==> config.mk <==
export PLATFORM = ihp-sg13g2
export DESIGN_NAME = safety_island_timer_array
export DESIGN_NICKNAME = d
export VERILOG_FILES = /design/src/rtl/safety_island_timer_array.sv
export SDC_FILE = /design/constraint.sdc
export NUM_CORES = 1
export LEC_CHECK = 0
export BUFFER_PORTS_ARGS = -buffer_cell sg13g2_buf_1
export CORE_ASPECT_RATIO = 1.1
export CORE_MARGIN = 20
export CORE_UTILIZATION = 67
export DETAILED_ROUTE_END_ITERATION = 16
export HOLD_SLACK_MARGIN = 0.1
export PLACE_DENSITY = 0.89
export SYNTH_ARGS = -nofsm -noshare
export SYNTH_HDL_FRONTEND = slang
export SYNTH_SLANG_ARGS = --single-unit
==> constraint.sdc <==
create_clock -name clk_i -period 2.5 [get_ports clk_i]
set_clock_uncertainty 0.1 [all_clocks]
set_input_delay 0.5 -clock clk_i [delete_from_list [all_inputs] [get_ports clk_i]]
set_output_delay 0.5 -clock clk_i [all_outputs]
set_load 0.05 [all_outputs]
==> src/rtl/safety_island_timer_array.sv <==
// Multi-channel prescaled up-counter array with compare/overflow interrupts behind a register port.
// Latency: register writes commit at the request edge; reads and error are combinational.
// Backpressure: none; ready mirrors valid, so every access completes in its own cycle.
module safety_island_timer_array #(
    parameter int unsigned NumTimers = 2,
    parameter int unsigned CntWidth  = 32,
    parameter int unsigned AddrWidth = 12
) (
    input  logic                   clk_i,
    input  logic                   rst_ni,
    input  logic                   halt_i,
    input  logic                   reg_valid_i,
    input  logic                   reg_write_i,
    input  logic [AddrWidth-1:0]   reg_addr_i,
    input  logic [31:0]            reg_wdata_i,
    input  logic [3:0]             reg_wstrb_i,
    output logic                   reg_ready_o,
    output logic [31:0]            reg_rdata_o,
    output logic                   reg_error_o,
    output logic [2*NumTimers-1:0] irq_o
);

    localparam int unsigned          IdxWidth  = AddrWidth - 4;
    localparam logic [AddrWidth-1:0] StartAddr = AddrWidth'(12'hFF0);
    localparam logic [AddrWidth-1:0] IdAddr    = AddrWidth'(12'hFF4);
    localparam logic [CntWidth-1:0]  CntMax    = '1;

    logic [31:0]          wmask;
    logic [IdxWidth-1:0]  chan_idx;
    logic [1:0]           reg_off;
    logic                 aligned, chan_hit, start_hit, id_hit, mapped;
    logic                 wr_en, rd_en;
    logic [NumTimers-1:0] start_set;
    logic [31:0]          chan_rdata [NumTimers];

    assign wmask     = {{8{reg_wstrb_i[3]}}, {8{reg_wstrb_i[2]}},
                        {8{reg_wstrb_i[1]}}, {8{reg_wstrb_i[0]}}};
    assign chan_idx  = reg_addr_i[AddrWidth-1:4];
    assign reg_off   = reg_addr_i[3:2];
    assign aligned   = (reg_addr_i[1:0] == 2'b00);
    assign chan_hit  = aligned && (chan_idx < IdxWidth'(NumTimers));
    assign start_hit = aligned && (reg_addr_i == StartAddr);
    assign id_hit    = aligned && (reg_addr_i == IdAddr);
    assign mapped    = chan_hit | start_hit | id_hit;

    assign reg_ready_o = reg_valid_i;
    assign reg_error_o = reg_valid_i & ~mapped;
    assign wr_en       = reg_valid_i & reg_write_i & mapped;
    assign rd_en       = reg_valid_i & ~reg_write_i & mapped;
    assign start_set   = {NumTimers{wr_en & start_hit}}
                       & reg_wdata_i[NumTimers-1:0] & wmask[NumTimers-1:0];

    for (genvar t = 0; t < NumTimers; t++) begin : g_chan
        logic                en_q, mode_q, cmp_ie_q, ovf_ie_q;
        logic                en_d, mode_d, cmp_ie_d, ovf_ie_d;
        logic [7:0]          presc_q, presc_d, pc_q, pc_d;
        logic [CntWidth-1:0] count_q, count_d, cmp_q, cmp_d;
        logic                cmp_flag_q, cmp_flag_d, ovf_flag_q, ovf_flag_d;
        logic                sel, tick, hit_cmp, hit_ovf;
        logic [1:0]          clr;
        logic [CntWidth-1:0] wdata_c, wmask_c;
        logic [31:0]         ctrl_rd;

        assign sel     = wr_en && chan_hit && (chan_idx == IdxWidth'(t));
        assign tick    = en_q && !halt_i && (pc_q == presc_q);
        assign hit_cmp = tick && (count_q == cmp_q);
        assign hit_ovf = tick && !hit_cmp && (count_q == CntMax);
        assign wdata_c = reg_wdata_i[CntWidth-1:0];
        assign wmask_c = wmask[CntWidth-1:0];
        assign clr     = (sel && reg_off == 2'd3 && reg_wstrb_i[0]) ? reg_wdata_i[1:0] : 2'b00;
        assign ctrl_rd = {16'h0, presc_q, 4'h0, ovf_ie_q, cmp_ie_q, mode_q, en_q};

        always_comb begin
            en_d     = en_q;
            mode_d   = mode_q;
            cmp_ie_d = cmp_ie_q;
            ovf_ie_d = ovf_ie_q;
            presc_d  = presc_q;
            pc_d     = pc_q;
            count_d  = count_q;
            cmp_d    = cmp_q;
            if (en_q && !halt_i) begin
                pc_d = tick ? 8'd0 : pc_q + 8'd1;
            end
            if (tick) begin
                count_d = (hit_cmp || hit_ovf) ? '0 : count_q + CntWidth'(1);
            end
            if (hit_cmp && mode_q) begin
                en_d = 1'b0;
            end
            if (sel && reg_off == 2'd0) begin
                if (reg_wstrb_i[0]) begin
                    // A one-shot match in the same cycle still disables the channel.
                    en_d     = reg_wdata_i[0] & ~(hit_cmp & mode_q);
                    mode_d   = reg_wdata_i[1];
                    cmp_ie_d = reg_wdata_i[2];
                    ovf_ie_d = reg_wdata_i[3];
                end
                if (reg_wstrb_i[1]) begin
                    presc_d = reg_wdata_i[15:8];
                end
            end
            if (sel && reg_off == 2'd1) begin
                count_d = (count_q & ~wmask_c) | (wdata_c & wmask_c);
            end
            if (sel && reg_off == 2'd2) begin
                cmp_d = (cmp_q & ~wmask_c) | (wdata_c & wmask_c);
            end
            if (start_set[t]) begin
                en_d = 1'b1;
                pc_d = 8'd0;
            end
            // Hardware set beats a same-cycle write-1-clear.
            cmp_flag_d = (cmp_flag_q & ~clr[0]) | hit_cmp;
            ovf_flag_d = (ovf_flag_q & ~clr[1]) | hit_ovf;
        end

        always_ff @(posedge clk_i) begin
            if (!rst_ni) begin
                en_q       <= 1'b0;
                mode_q     <= 1'b0;
                cmp_ie_q   <= 1'b0;
                ovf_ie_q   <= 1'b0;
                presc_q    <= 8'd0;
                pc_q       <= 8'd0;
                count_q    <= '0;
                cmp_q      <= '0;
                cmp_flag_q <= 1'b0;
                ovf_flag_q <= 1'b0;
            end else begin
                en_q       <= en_d;
                mode_q     <= mode_d;
                cmp_ie_q   <= cmp_ie_d;
                ovf_ie_q   <= ovf_ie_d;
                presc_q    <= presc_d;
                pc_q       <= pc_d;
                count_q    <= count_d;
                cmp_q      <= cmp_d;
                cmp_flag_q <= cmp_flag_d;
                ovf_flag_q <= ovf_flag_d;
            end
        end

        assign chan_rdata[t] = (reg_off == 2'd0) ? ctrl_rd :
                               (reg_off == 2'd1) ? 32'(count_q) :
                               (reg_off == 2'd2) ? 32'(cmp_q) :
                                                   {30'h0, ovf_flag_q, cmp_flag_q};
        assign irq_o[2*t]   = cmp_flag_q & cmp_ie_q;
        assign irq_o[2*t+1] = ovf_flag_q & ovf_ie_q;
    end

    always_comb begin
        reg_rdata_o = 32'h0;
        if (rd_en) begin
            if (id_hit) begin
                reg_rdata_o = {16'h0, 8'(CntWidth), 8'(NumTimers)};
            end
            for (int i = 0; i < NumTimers; i++) begin
                if (chan_hit && chan_idx == IdxWidth'(i)) begin
                    reg_rdata_o = chan_rdata[i];
                end
            end
        end
    end

endmodule

Word-level counts from Yosys, hierarchy flattened

Index checks and enable logic that the tools add are counted.

Register bits: 172
Input bits: 53
Output and inout port bits: 38
Word-level logic and storage cells: 156

Add/sub/neg operators: 4
Magnitude comparators: 1
Equal/unequal tests: 12
Multiplexer cells: 28
Bitwise operators: 45
Reductions and logical operators: 46

Operators with widths:

| kind                                                 | number |
|---|---|
| 2-to-1 mux 32 bit                                    | 15 |
| bitwise AND 32 bit                                   | 5 |
| bitwise OR 32 bit                                    | 4 |
| adder 32 x 1 -> 32 bit (second input constant)       | 2 |
| equality test 32 bit                                 | 2 |
| equality test 32 bit (second input constant)         | 2 |
| NOT 32 bit                                           | 1 |
| logical AND 1 bit                                    | 30 |
| equality test 12 bit (second input constant)         | 2 |
| bitwise AND 1 bit                                    | 18 |
| adder 8 x 1 -> 8 bit (second input constant)         | 2 |
| equality test 8 bit                                  | 2 |
| 2-to-1 mux 8 bit                                     | 2 |
| 2-to-1 mux 14 bit                                    | 1 |
| NOT 1 bit                                            | 9 |
| equality test 8 x 1 -> 1 bit (second input constant) | 1 |
| logical NOT 8 bit                                    | 1 |
| < comparator 8 x 2 -> 1 bit (second input constant)  | 1 |
| 2-to-1 mux 1 bit                                     | 8 |
| AND reduction 2 bit                                  | 4 |
| bitwise OR 1 bit                                     | 6 |
| bitwise AND 2 bit                                    | 2 |
| equality test 2 bit (second input constant)          | 2 |
| logical NOT 2 bit                                    | 2 |
| other kinds (6)                                      | 12 |

Longest topological paths before layout

Gate-level depths: netlist of run 1.

Depth after elaboration: 13
Mapped depth: 12

Worst setup path before layout of run 1

Ideal clock, no wire load.

Path kind: input to output
Start: in reg_addr_i[8]
End: out reg_rdata_o[10]
Data arrival time: 1.717 ns
Path slack: 0.183 ns
Cell stages on the path: 7
Path buffers: 2
Path through: or4_1 nor2_1 nand2_1 or2_1 buf_1 buf_1 nor3_1

Cells in the longest elaborated chain, start to end: 6
Elaborated cells on any way between the ends: 16
Classes of those cells: order compare (1); eq/ne (3); mux (3); bitwise (3); reduce/logical (6)

RTL lines:

| item                                                                       | RTL line | text |
|---|---|---|
| start: declaration                                                         | 14       | `input logic [AddrWidth-1:0] reg_addr_i,` |
| < comparator 8 x 2 -> 1 bit / equality test 12 bit (equally long branches) | 41, 42   |  |
| logical AND 1 bit, on equally long branches                                | 41, 42   |  |
| bitwise OR 1 bit / logical AND 1 bit (equally long branches)               | 44, 159  |  |
| bitwise OR 1 bit / 2-to-1 mux 32 bit (equally long branches)               | 44, 159  |  |
| bitwise AND 1 bit / 2-to-1 mux 32 bit (equally long branches)              | 49, 159  |  |
| 2-to-1 mux 32 bit *                                                        | 154      | `if (rd_en) begin` |
| end: declaration                                                           | 18       | `output logic [31:0] reg_rdata_o,` |

Mark *: on every way between the ends. The rest lies on a longest branch, timed or not.

Worst setup path after layout of run 1

Start: in reg_addr_i[8]
End: out reg_rdata_o[29]

Same word-level chain as after synthesis.

==> run summary, run 1 <==
* status: finished with violations
* violated checks: max-fanout violations
* post-synthesis share of cell area spent on xor and xnor gates: 9.81%
* Final setup viols: 0
* initial antenna violation count: 0
* leading cell types by count after synthesis: sg13g2_nand2_1 (190), sg13g2_dfrbpq_1 (172), sg13g2_a21oi_1 (154)
* critical path capture point type: primary output
* synthesis-to-finish area growth: 15.5%
* number of global-route vias before repair: 11,500
* share of post-route cells with drive strength above 1: 6.82%
* most area-hungry cell type in the Yosys netlist: sg13g2_dfrbpq_1
* number of buffers inserted by port buffering: 90
* last weighted congestion value of the routability-driven placer: 0.592
* Placement Rows: 49
* number of antenna-violating nets in the routed design: 0
* capture instance of the worst register-to-register path: g_chan[0].count_q[26]
* post-synthesis sequential element count: 172
* number of max-fanout violations in the final report: 1
* commonest register cell after synthesis: sg13g2_dfrbpq_1
* total wirelength of the detailed-routed design: 58,000 um
* critical-path maximum fanout: 8
* cells after synthesis: 1,478
* share of the synthesized area in the top cell type: 38.2%
* Synthesis Warnings: 1
* critical path startpoint category: input port
* sequential cell area fraction in the yosys report: 38.2%
* transition at the pin with the smallest max-transition slack: 430 ps
* share of synthesized cell area in and, or, nand and nor gates: 23.5%
* critical setup path kind: in -> out
* mapped cell area: 0.0221 mm2
* Setup Buffers After CTS: 0
* Final Max Tran Viols: 0
* Taps Inserted: 0
* clock sink count: 172
* number of violations of the max-capacitance limit: 0
* Reg clk slew, reported paths: 30 ps
* period utilisation layout: 98.4%
* DPL Wire Length: 44,700 um
* diodes inserted: 0
* fraction of synthesized area in multiplexers: 4.15%
* starting density of the core: 68.9%
* CTS tree: done
* number of DRC markers after the initial detailed-route iteration: 1,298
* worst reg2reg setup slack: 530 ps
* Worst Hold Class: reg -> reg
* via total after detailed routing: 12,800
* cells on worst reg2reg path: 7
* mean cell area of the mapped netlist: 14.9 um2
* Min-Delay Startpoint: g_chan[0].cmp_q[7]
* clock buffer count from CTS: 49
* largest family of logic cells by synthesized area: simple AND/OR/NAND/NOR gates
* post-route minimum period: 2460 ps
* post-DR wirelength/cell: 33.0 um
* post-synthesis compound-gate area fraction: 15.6%
* Skew-Pair Late Insertion Delay: 380 ps
* CTS HTree Levels: 5
* Overall Global Routing Usage: 15.7%
* Die Span X: 213 um
* headroom to the max-slew limit: 82.8%
* global-route wire length before repair: 86,400 um
* hold-critical path endpoint: g_chan[0].cmp_q[7]
* floorplan core area: 0.0320 mm2
* dominant cells by area after synthesis: sg13g2_dfrbpq_1 (38%), sg13g2_xnor2_1 (7.8%), sg13g2_a21oi_1 (6.3%)
* # IOs: 91
* Root Buffer: sg13g2_buf_8
* Yosys cell types: 36
* post-layout net count: 1,802
* largest net degree at the start of global routing: 17
* Min Hold Slack: 228 ps
* hold depth: 2
* Layout fillers: 1,279
* Total Die Area: 0.0490 mm2
* DR pass1 iterations: 5
* DRC violation count after routing: 0
* required time of the critical path: 1900 ps
* accumulated negative setup slack: 0 ps
* vertical extent of the die: 230 um
* worst reg2reg startpoint: g_chan[0].count_q[23]
* number of vias per cell after detailed routing: 7.25
* maximum achievable frequency: 406 MHz
* Max rail drop VDD: 0.00673 V
* arrival time at the worst endpoint: 1860 ps
* pwr dens: 270 mW/mm2
* aggregate global routing overflow: 0
* leakage power: 0.576 uW
* RSZ-0062 raised after global routing: yes
* endpoints failing hold: 0
* maximum clock path buffer count: 3
* leading cell type by number of instances after synthesis: sg13g2_nand2_1
==> area by class of cell <==
type / count / area, um2 / area share, %
tie: 172 / 1250 / 4.90
timing repair buffer: 241 / 2400 / 9.44
clock inverter: 12 / 65.3 / 0.256
clock buffer: 49 / 1500 / 5.91
sequential: 172 / 8430 / 33.1
inverter: 18 / 98.0 / 0.385
multi-input combinational: 1095 / 11700 / 46.0
==> flip-flops by register name (all words and copies together), names as in the netlist, 16 cells and up <==
register and count:
g_chan.pc_q 16, g_chan.count_q 64, g_chan.cmp_q 64, g_chan.presc_q 16
==> cells in the final DEF, fill, tap and decap left out, drive strengths merged <==
cell type  instances
a21o               4
a21oi            155
a221oi            67
a22oi             47
and2              36
and3              21
and4              11
buf              290
dfrbpq           172
inv               30
mux2              42
mux4               4
nand2            192
nand2b             7
nand3            118
nand3b             1
nand4             49
nor2              48
nor2b             14
nor3              42
nor4              16
o21ai             54
or2                5
or3               10
or4                3
tiehi            172
xnor2            119
xor2              30
==> metrics by stage <==
step	instance area (um2)	power (uW)	util, %	setup WS [ps]	instances
2_1_floorplan	23300	3910	-	183	1649
3_3_place_gp	23900	4010	74.6	173	1698
3_5_place_dp	23900	4020	74.6	84.2	1698
4_1_cts	25400	6830	79.5	84.5	1759
5_1_grt	25500	6990	79.6	-23.5	1759
6_report	25500	6870	79.6	39.8	1759
==> critical path, cell delays in order <==
cell	delay [ps]
sg13g2_buf_1	90
sg13g2_or4_1	230
sg13g2_nor2_1	140
sg13g2_nand2_1	100
sg13g2_or2_1	200
sg13g2_buf_8	130
sg13g2_buf_1	130
sg13g2_nor3_1	190
sg13g2_buf_8	140
==> power by group <==
| part | internal (uW) | total, uW | switching, uW |
|---|---|---|---|
| Combinational | 68.4 | 276 | 208 |
| Clock | 1910 | 2860 | 949 |
| Sequential | 3730 | 3730 | 0.0880 |
==> routing by layer <==
layer,track usage [%],wire (um),up-vias
Metal3,22.8,24600,1091
Metal1,-,-,5754
Metal5,0,237,-
Metal2,39.9,25300,5864
Metal4,2.39,7910,41
==> logic make-up after synthesis <==
group / after synthesis
and+or+nand+nor: 573
AOI/OAI and AO/OA: 327
buffers and inverters: 210
DFF: 172
xor gates and xnor gates: 149
muxes: 46
other: 1
==> worst max-delay path by stage <==
stage	slack, ps	from	to
floorplan	180	reg_addr_i[8]	reg_rdata_o[10]
global placement	170	reg_addr_i[8]	reg_rdata_o[25]
detailed placement	80	reg_addr_i[8]	reg_rdata_o[25]
CTS	80	reg_addr_i[8]	reg_rdata_o[25]
global route	-20	reg_addr_i[8]	reg_rdata_o[25]
finish	40	reg_addr_i[8]	reg_rdata_o[29]
==> timing repair <==
item / 4_1_cts / 5_1_grt
hold buffers: 0 / 0
gates resized for setup: 0 / 3
hold endpoints to repair: 0 / 0
endpoints found under the setup margin: 0 / 5
No activity file was read; power rests on OpenSTA's default activity.
==> inputs of run 2 (changes only) <==
--- a/config.mk
+++ b/config.mk
@@ -5,13 +5,14 @@
 export SDC_FILE = /design/constraint.sdc
 export NUM_CORES = 1
 export LEC_CHECK = 0
+export ABC_AREA = 1
 export BUFFER_PORTS_ARGS = -buffer_cell sg13g2_buf_1
 export CORE_ASPECT_RATIO = 1.1
 export CORE_MARGIN = 20
 export CORE_UTILIZATION = 67
 export DETAILED_ROUTE_END_ITERATION = 16
 export HOLD_SLACK_MARGIN = 0.1
-export PLACE_DENSITY = 0.89
+export PLACE_DENSITY = 0.91
 export SYNTH_ARGS = -nofsm -noshare
 export SYNTH_HDL_FRONTEND = slang
 export SYNTH_SLANG_ARGS = --single-unit
==> run summary, run 2 <==
* status: finished with violations, unchanged
* violated checks: max-fanout violations, negative setup slack, was max-fanout violations
* mapped cell area: 0.0223 mm2, was 0.0221 mm2
* number of violations of the max-capacitance limit: 0, unchanged
* sequential cell area fraction in the yosys report: 37.8%, was 38.2%
* headroom to the max-slew limit: 73.9%, was 82.8%
* Overall Global Routing Usage: 21.0%, was 15.7%
* Synthesis Warnings: 1, unchanged
* # hold bufs at CTS: 0, unchanged
* arrival time at the worst endpoint: 3710 ps, was 1860 ps
* cells on worst reg2reg path: 26, was 7
* pwr dens: 242 mW/mm2, was 270 mW/mm2
* critical path startpoint category: flop, was input port
* number of max-fanout violations in the final report: 1, unchanged
* post-route minimum period: 3550 ps, was 2460 ps
* critical path capture point type: flop, was primary output
* CTS tree: done, unchanged
* commonest non-fill, non-tap cell in the layout: sg13g2_buf_1
* DRC violation count after routing: 0, unchanged
* number of global-route vias before repair: 15,400, was 11,500
* Taps Inserted: 0, unchanged
* leakage power: 0.489 uW, was 0.576 uW
* # IOs: 91, unchanged
* Max rail drop VDD: 0.0113 V, was 0.00673 V
* commonest cells after routing, fill and taps aside: sg13g2_buf_1 (339), sg13g2_inv_1 (232), sg13g2_o21ai_1 (177), was sg13g2_nand2_1 (190), sg13g2_buf_1 (190), sg13g2_dfrbpq_1 (172), sg13g2_tiehi (172), sg13g2_a21oi_1 (154)
* share of post-route cells with drive strength above 1: 13.7%, was 6.82%
* capture instance of the worst register-to-register path: g_chan[0].count_q[18], was g_chan[0].count_q[26]
* synthesis-to-finish area growth: 29.6%, was 15.5%
* mean cell area of the mapped netlist: 12.9 um2, was 14.9 um2
* post-synthesis sequential element count: 172, unchanged
* CTS HTree Levels: 5, unchanged
* maximum clock path buffer count: 3, unchanged
* via total after detailed routing: 18,400, was 12,800
* vertical extent of the die: 231 um, was 230 um
* Final Max Tran Viols: 0, unchanged
* diodes inserted: 0, unchanged
* biggest registers after layout: g_chan.cmp_q: 64 flops, g_chan.count_q: 64 flops, unchanged
* dominant cells by area after synthesis: sg13g2_dfrbpq_1 (38%), sg13g2_o21ai_1 (7.2%), sg13g2_a22oi_1 (6.2%), was sg13g2_dfrbpq_1 (38%), sg13g2_xnor2_1 (7.8%), sg13g2_a21oi_1 (6.3%)
* global-route wire length before repair: 117,000 um, was 86,400 um
* required time of the critical path: 2660 ps, was 1900 ps
* last weighted congestion value of the routability-driven placer: 0.579, was 0.592
* commonest register cell after synthesis: sg13g2_dfrbpq_1, unchanged
* transition at the pin with the smallest max-transition slack: 654 ps, was 430 ps
* critical setup path kind: reg -> reg, was in -> out
* share of the synthesized area in the top cell type: 37.8%, was 38.2%
* number of DRC markers after the initial detailed-route iteration: 3,919, was 1,298
* worst slack at placement: -85.7 ps, was 84.2 ps
* most area-hungry cell type in the Yosys netlist: sg13g2_dfrbpq_1, unchanged
* cells after synthesis: 1,722, was 1,478
* aggregate global routing overflow: 0, unchanged
* sequential cell area: 0.00843 mm2, about the same
* largest net degree at the start of global routing: 17, unchanged
* initial antenna violation count: 0, unchanged
* worst reg2reg startpoint: g_chan[0].count_q[1], was g_chan[0].count_q[23]
* Root Buffer: sg13g2_buf_8, unchanged
* leading cell types by count after synthesis: sg13g2_inv_1 (224), sg13g2_o21ai_1 (177), sg13g2_dfrbpq_1 (172), was sg13g2_nand2_1 (190), sg13g2_dfrbpq_1 (172), sg13g2_a21oi_1 (154)
* cell count after placement: 2,056, was 1,698
* Yosys cell types: 35, was 36
* Final setup viols: 79, was 0
* post-layout instance area: 0.0289 mm2, was 0.0255 mm2
* endpoints failing hold: 0, unchanged
* critical-path maximum fanout: 8, unchanged
* origin of the worst setup path: g_chan[0].count_q[1], was reg_addr_i[8]
* Placement Rows: 49, unchanged
* clock buffer count from CTS: 49, unchanged
* starting density of the core: 69.4%, was 68.9%
* CP Capture Point: g_chan[0].count_q[18], was reg_rdata_o[29]
* placed cell areas: 0.0255 mm2, was 0.0239 mm2
* maximum achievable frequency: 281 MHz, was 406 MHz
* number of antenna-violating nets in the routed design: 0, unchanged
* post-layout net count: 2,322, was 1,802
* period utilisation layout: 142%, was 98.4%
* final standard cell count with taps included and fillers excluded: 2,279, was 1,759
* area used by multi-input combinational logic: 0.0117 mm2, about the same
* number of buffers inserted by port buffering: 90, unchanged
* post-DR wirelength/cell: 40.5 um, was 33.0 um
* worst reg2reg setup slack: -1050 ps, was 530 ps
* Total Die Area: 0.0495 mm2, was 0.0490 mm2
* RSZ-0062 raised after global routing: yes, unchanged
* Reg clk slew, reported paths: 30 ps, about the same
* Layout fillers: 787, was 1,279
* leading cell type by number of instances after synthesis: sg13g2_inv_1, was sg13g2_nand2_1
* total wirelength of the detailed-routed design: 92,200 um, was 58,000 um
* Setup WS post-layout: -1050 ps, was 39.8 ps
* Skew-Pair Late Insertion Delay: 390 ps, was 380 ps
* DPL Wire Length: 49,400 um, was 44,700 um
* Die Span X: 214 um, was 213 um
* clock sink count: 172, unchanged
* Worst Hold Class: reg -> reg, unchanged
* number of vias per cell after detailed routing: 8.07, was 7.25
* floorplan core area: 0.0321 mm2, was 0.0320 mm2
* DR pass1 iterations: 13, was 5
==> run 2: changes by cell type after synthesis, moves of 30 or more <==
| cell | previous run | this run |
|---|---|---|
| sg13g2_a221oi_1 | 67 | 8 |
| sg13g2_a22oi_1 | 47 | 128 |
| sg13g2_and2_1 | 36 | 6 |
| sg13g2_buf_1 | 93 | 131 |
| sg13g2_buf_2 | 71 | 9 |
| sg13g2_inv_1 | 18 | 224 |
| sg13g2_mux2_1 | 42 | 0 |
| sg13g2_nor2_1 | 44 | 118 |
| sg13g2_o21ai_1 | 54 | 177 |
| sg13g2_xnor2_1 | 119 | 50 |
==> run 2: area by class of cell <==
| type | count | share of cell area, % |
|---|---|---|
| inverter | 224 | 4.30 |
| tie | 172 | 4.32 |
| clock buffer | 49 | 5.21 |
| timing repair buffer | 476 | 16.4 |
| sequential | 172 | 29.2 |
| multi-input combinational | 1174 | 40.4 |
| clock inverter | 12 | 0.226 |
==> run 2: worst min path at each step <==
stage / from / slack, ps / to / cells after the start
after floorplan: g_chan[0].cmp_ie_q / 180 / g_chan[0].cmp_ie_q / 2
after global placement: g_chan[1].ovf_ie_q / 190 / g_chan[1].ovf_ie_q / 2
after detailed placement: g_chan[1].cmp_q[13] / 200 / g_chan[1].cmp_q[13] / 2
after CTS: g_chan[1].cmp_q[9] / 220 / g_chan[1].cmp_q[9] / 2
after global routing: g_chan[1].cmp_q[9] / 240 / g_chan[1].cmp_q[9] / 2
final: g_chan[1].cmp_q[9] / 220 / g_chan[1].cmp_q[9] / 2
==> run 2: metrics by stage <==
| stage | utilization, % | hold WS (ps) | power [uW] | setup TNS [ps] |
|---|---|---|---|---|
| after floorplan | - | 176 | 3890 | -12280 |
| after global placement | 79.3 | 195 | 3980 | 0 |
| after detailed placement | 79.4 | 198 | 3990 | -2230 |
| after CTS | 87.8 | 215 | 6810 | -2560 |
| after global routing | 90.0 | 242 | 7060 | -55360 |
| final | 90.0 | 218 | 6990 | -57300 |
==> run 2: per-layer routing <==
layer | global-route usage, % | vias to the layer above | wire length (um)
Metal1 | - | 6864 | -
Metal2 | 49.8 | 7915 | 31500
Metal3 | 26.5 | 2997 | 30400
Metal4 | 11.1 | 609 | 27400
Metal5 | 0.0922 | - | 2890
==> run 2: cells by family after synthesis <==
logic type | Yosys count | synth area share [%]
flip-flops | 172 | 37.8
AND/OR/NAND/NOR | 593 | 22.9
XOR/XNOR | 90 | 5.86
buffers and inverters | 375 | 11.4
other | 1 | 0.0326
AO/OA/AOI/OAI | 491 | 22.0
==> run 2: power by group <==
part / switching [uW] / total [uW] / internal, uW
logic: 234 / 294 / 60.0
registers: 0.000376 / 3720 / 3720
clock network: 1050 / 2970 / 1920
total: 1290 / 6990 / 5700
==> run 2: timing repair <==
item | 4_1_cts | 5_1_grt
pin swaps | 8 | 38
setup buffers | 141 | 37
resized for setup | 25 | 111
setup endpoints to repair | 65 | 108
==> run 2: critical path, cell delays in order (launching register included) <==
cell,delay [ps]
sg13g2_dfrbpq_1,200
sg13g2_nand3_1,150
sg13g2_nor2_2,110
sg13g2_nand2_2,70
sg13g2_nor2_2,60
sg13g2_buf_1,90
sg13g2_nand2_2,60
sg13g2_nor2b_2,100
sg13g2_nand2_2,110
sg13g2_nor2b_2,100
sg13g2_nand3_1,140
sg13g2_buf_4,130
sg13g2_nor3_2,110
sg13g2_buf_1,100
sg13g2_nand4_1,120
sg13g2_buf_4,130
sg13g2_nor3_2,110
sg13g2_nand4_1,190
sg13g2_nor3_2,170
sg13g2_nand3_1,250
sg13g2_nor3_2,210
sg13g2_nand3_1,150
sg13g2_buf_1,110
sg13g2_buf_8,100
sg13g2_buf_16,80
sg13g2_nand3_1,60
sg13g2_a21oi_2,90
==> inputs of run 3 (changes only) <==
--- a/config.mk
+++ b/config.mk
@@ -16,3 +16,4 @@
 export SYNTH_ARGS = -nofsm -noshare
 export SYNTH_HDL_FRONTEND = slang
 export SYNTH_SLANG_ARGS = --single-unit
+export TNS_END_PERCENT = 20
==> run summary, run 3 (synthesized netlist as in run 2, its figures left out) <==
* status: finished with violations, unchanged
* violated checks: max-fanout violations, negative setup slack, unchanged
* headroom to the max-slew limit: 80.9%, was 73.9%
* most used routing layer: Metal2, unchanged
* Taps Inserted: 0, unchanged
* Overall Global Routing Usage: 21.5%, was 21.0%
* leakage power: 0.498 uW, was 0.489 uW
* last weighted congestion value of the routability-driven placer: 0.597, was 0.579
* post-DR wirelength/cell: 38.1 um, was 40.5 um
* post-layout net count: 2,326, was 2,322
* Finished Core Util: 88.6%, was 90.0%
* critical path startpoint category: flop, unchanged
* Metal4 wire len: 24,900 um, was 27,400 um
* number of DRC markers after the initial detailed-route iteration: 3,025, was 3,919
* critical setup path kind: reg -> reg, unchanged
* clock buffer count from CTS: 49, unchanged
* Max rail drop VDD: 0.00442 V, was 0.0113 V
* critical path capture point type: flop, unchanged
* arrival time at the worst endpoint: 3450 ps, was 3710 ps
* via total after detailed routing: 17,800, was 18,400
* net switching fraction of the power: 18.1%, was 18.4%
* number of vias per cell after detailed routing: 7.81, was 8.07
* Clock power frac: 42.3%, was 42.5%
* global-route wire length before repair: 120,000 um, was 117,000 um
* biggest registers after layout: g_chan.cmp_q: 64 flops, g_chan.count_q: 64 flops, unchanged
* Die Span X: 214 um, unchanged
* accumulated negative setup slack: -43,020 ps, was -57,300 ps
* diodes inserted: 0, unchanged
* pwr dens: 245 mW/mm2, was 242 mW/mm2
* cell-internal power: 5700 uW, about the same
* maximum achievable frequency: 304 MHz, was 281 MHz
* floorplan core area: 0.0321 mm2, unchanged
* initial antenna violation count: 0, unchanged
* worst slack at placement: -135 ps, was -85.7 ps
* WL Metal3: 29,600 um, was 30,400 um
* starting density of the core: 69.4%, unchanged
* Metal3 track demand over resource: 27.0%, was 26.5%
* maximum clock path buffer count: 3, unchanged
* number of max-fanout violations in the final report: 1, unchanged
* DRC violation count after routing: 0, unchanged
* number of buffers inserted by port buffering: 90, unchanged
* DPL Wire Length: 49,100 um, was 49,400 um
* DR pass1 iterations: 9, was 13
* transition at the pin with the smallest max-transition slack: 480 ps, was 654 ps
* portion of total power attributed to combinational logic: 4.1%, was 4.2%
* commonest cells after routing, fill and taps aside: sg13g2_buf_1 (376), sg13g2_inv_1 (231), sg13g2_o21ai_1 (177), was sg13g2_buf_1 (339), sg13g2_inv_1 (232), sg13g2_o21ai_1 (177)
* Final Max Tran Viols: 0, unchanged
* Skew-Pair Late Insertion Delay: 390 ps, about the same
* # hold bufs at CTS: 0, unchanged
* Flop pwr share: 53.5%, was 53.3%
* post-route minimum period: 3290 ps, was 3550 ps
* WL Metal2: 30,400 um, was 31,500 um
* CTS tree: done, unchanged
* vertical extent of the die: 231 um, unchanged
* number of global-route vias before repair: 15,700, was 15,400
* largest net degree at the start of global routing: 17, unchanged
* # IOs: 91, unchanged
* number of antenna-violating nets in the routed design: 0, unchanged
* commonest non-fill, non-tap cell in the layout: sg13g2_buf_1, unchanged
* synthesis-to-finish area growth: 27.6%, was 29.6%
* Worst Hold Class: reg -> reg, unchanged
* RSZ-0062 raised after global routing: yes, unchanged
* Setup WS post-layout: -786 ps, was -1050 ps
* Root Buffer: sg13g2_buf_8, unchanged
* share of post-route cells with drive strength above 1: 11.0%, was 13.7%
* clock sink count: 172, unchanged
* total wirelength of the detailed-routed design: 86,900 um, was 92,200 um
* aggregate global routing overflow: 0, unchanged
* critical-path maximum fanout: 8, unchanged
* CTS HTree Levels: 5, unchanged
* required time of the critical path: 2670 ps, was 2660 ps
* Total Die Area: 0.0495 mm2, unchanged
* period utilisation layout: 131%, was 142%
* number of violations of the max-capacitance limit: 0, unchanged
* Reg clk slew, reported paths: 30 ps, about the same
* Final setup viols: 131, was 79
* Min Hold Slack: 216 ps, was 218 ps
* fraction of Metal4 tracks used by global routing: 12.5%, was 11.1%
* endpoints failing hold: 0, unchanged
* Layout fillers: 835, was 787
* Placement Rows: 49, unchanged
* Metal2 track demand over resource: 50.5%, was 49.8%
* sw power: 1260 uW, was 1290 uW
[run 3: cell count changes in the layout (fill, tap and decap cells not counted), moves of 6 or more]
cell            previous run  this run
sg13g2_buf_1             339       376
sg13g2_a21oi_1           126       138
sg13g2_a21oi_2            46        34
sg13g2_buf_4              28        17
sg13g2_buf_2              51        41
sg13g2_buf_8              89        79
sg13g2_nor2_1            101       110
sg13g2_nor2_2             19        10
sg13g2_nand2_1           153       159
sg13g2_nand2_2            16        10
[run 3: critical path, cell delays in order, from the launching register on]
cell and delay [ps]:
sg13g2_dfrbpq_1 190, sg13g2_nand3_1 130, sg13g2_nor2_2 120, sg13g2_nand2_2 110, sg13g2_nor2_2 100, sg13g2_nand2_2 70
sg13g2_nor2b_2 100, sg13g2_nand2_2 80, sg13g2_nor2b_2 90, sg13g2_nand3_1 120, sg13g2_buf_2 120, sg13g2_nor3_2 160
sg13g2_nand4_1 130, sg13g2_buf_2 130, sg13g2_nor3_2 120, sg13g2_nand4_1 200, sg13g2_nor3_2 200, sg13g2_nand3_1 170
sg13g2_nor3_2 140, sg13g2_nand3_1 160, sg13g2_buf_4 160, sg13g2_buf_8 100, sg13g2_nand3_1 80, sg13g2_a21oi_2 90
[run 3: routing by layer]
layer	up-vias	share of wire [%]
Metal1	6882	-
Metal2	7658	35
Metal3	2870	34
Metal4	426	29
Metal5	-	2.2
[run 3: final cells by class]
type	instances	area (um2)	share of cell area, %
clock inverter	12	65.3	0.230
inverter	224	1240	4.34
timing repair buffer	480	4430	15.6
clock buffer	49	1500	5.29
multi-input combinational	1174	11500	40.5
sequential	172	8430	29.6
tie	172	1250	4.39
[run 3: per-stage QoR]
| step | total power [uW] | area, um2 | std cells |
|---|---|---|---|
| 2_1_floorplan | 3890 | 23500 | 1893 |
| 3_3_place_gp | 3980 | 25200 | 2047 |
| 3_5_place_dp | 3990 | 25200 | 2047 |
| 4_1_cts | 6800 | 28200 | 2279 |
| 5_1_grt | 7050 | 28400 | 2283 |
| 6_report | 6960 | 28400 | 2283 |
[run 3: worst paths after layout]
check	startpoint	end	slack [ps]	cells past startpoint
setup / recovery	g_chan[0].count_q[2]	g_chan[0].count_q[15]	-790	23
hold / removal	g_chan[0].cmp_ie_q	g_chan[0].cmp_ie_q	220	2
setup reg to reg	g_chan[0].count_q[2]	g_chan[0].count_q[15]	-790	23
hold reg to reg	g_chan[0].cmp_ie_q	g_chan[0].cmp_ie_q	220	2
[run 3: power groups by stage]
stage	logic (uW)	clock network, uW	registers (uW)
final	287	2950	3720
after global routing	297	3030	3720
after CTS	238	2840	3730
after detailed placement	232	0	3760
after global placement	225	0	3760
after floorplan	132	0	3760
[run 3: repair_timing]
action                     4_1_cts  5_1_grt
setup buffers                  172       25
pin swaps                       13       27
resized for setup               19       68
setup endpoints to repair       83      120
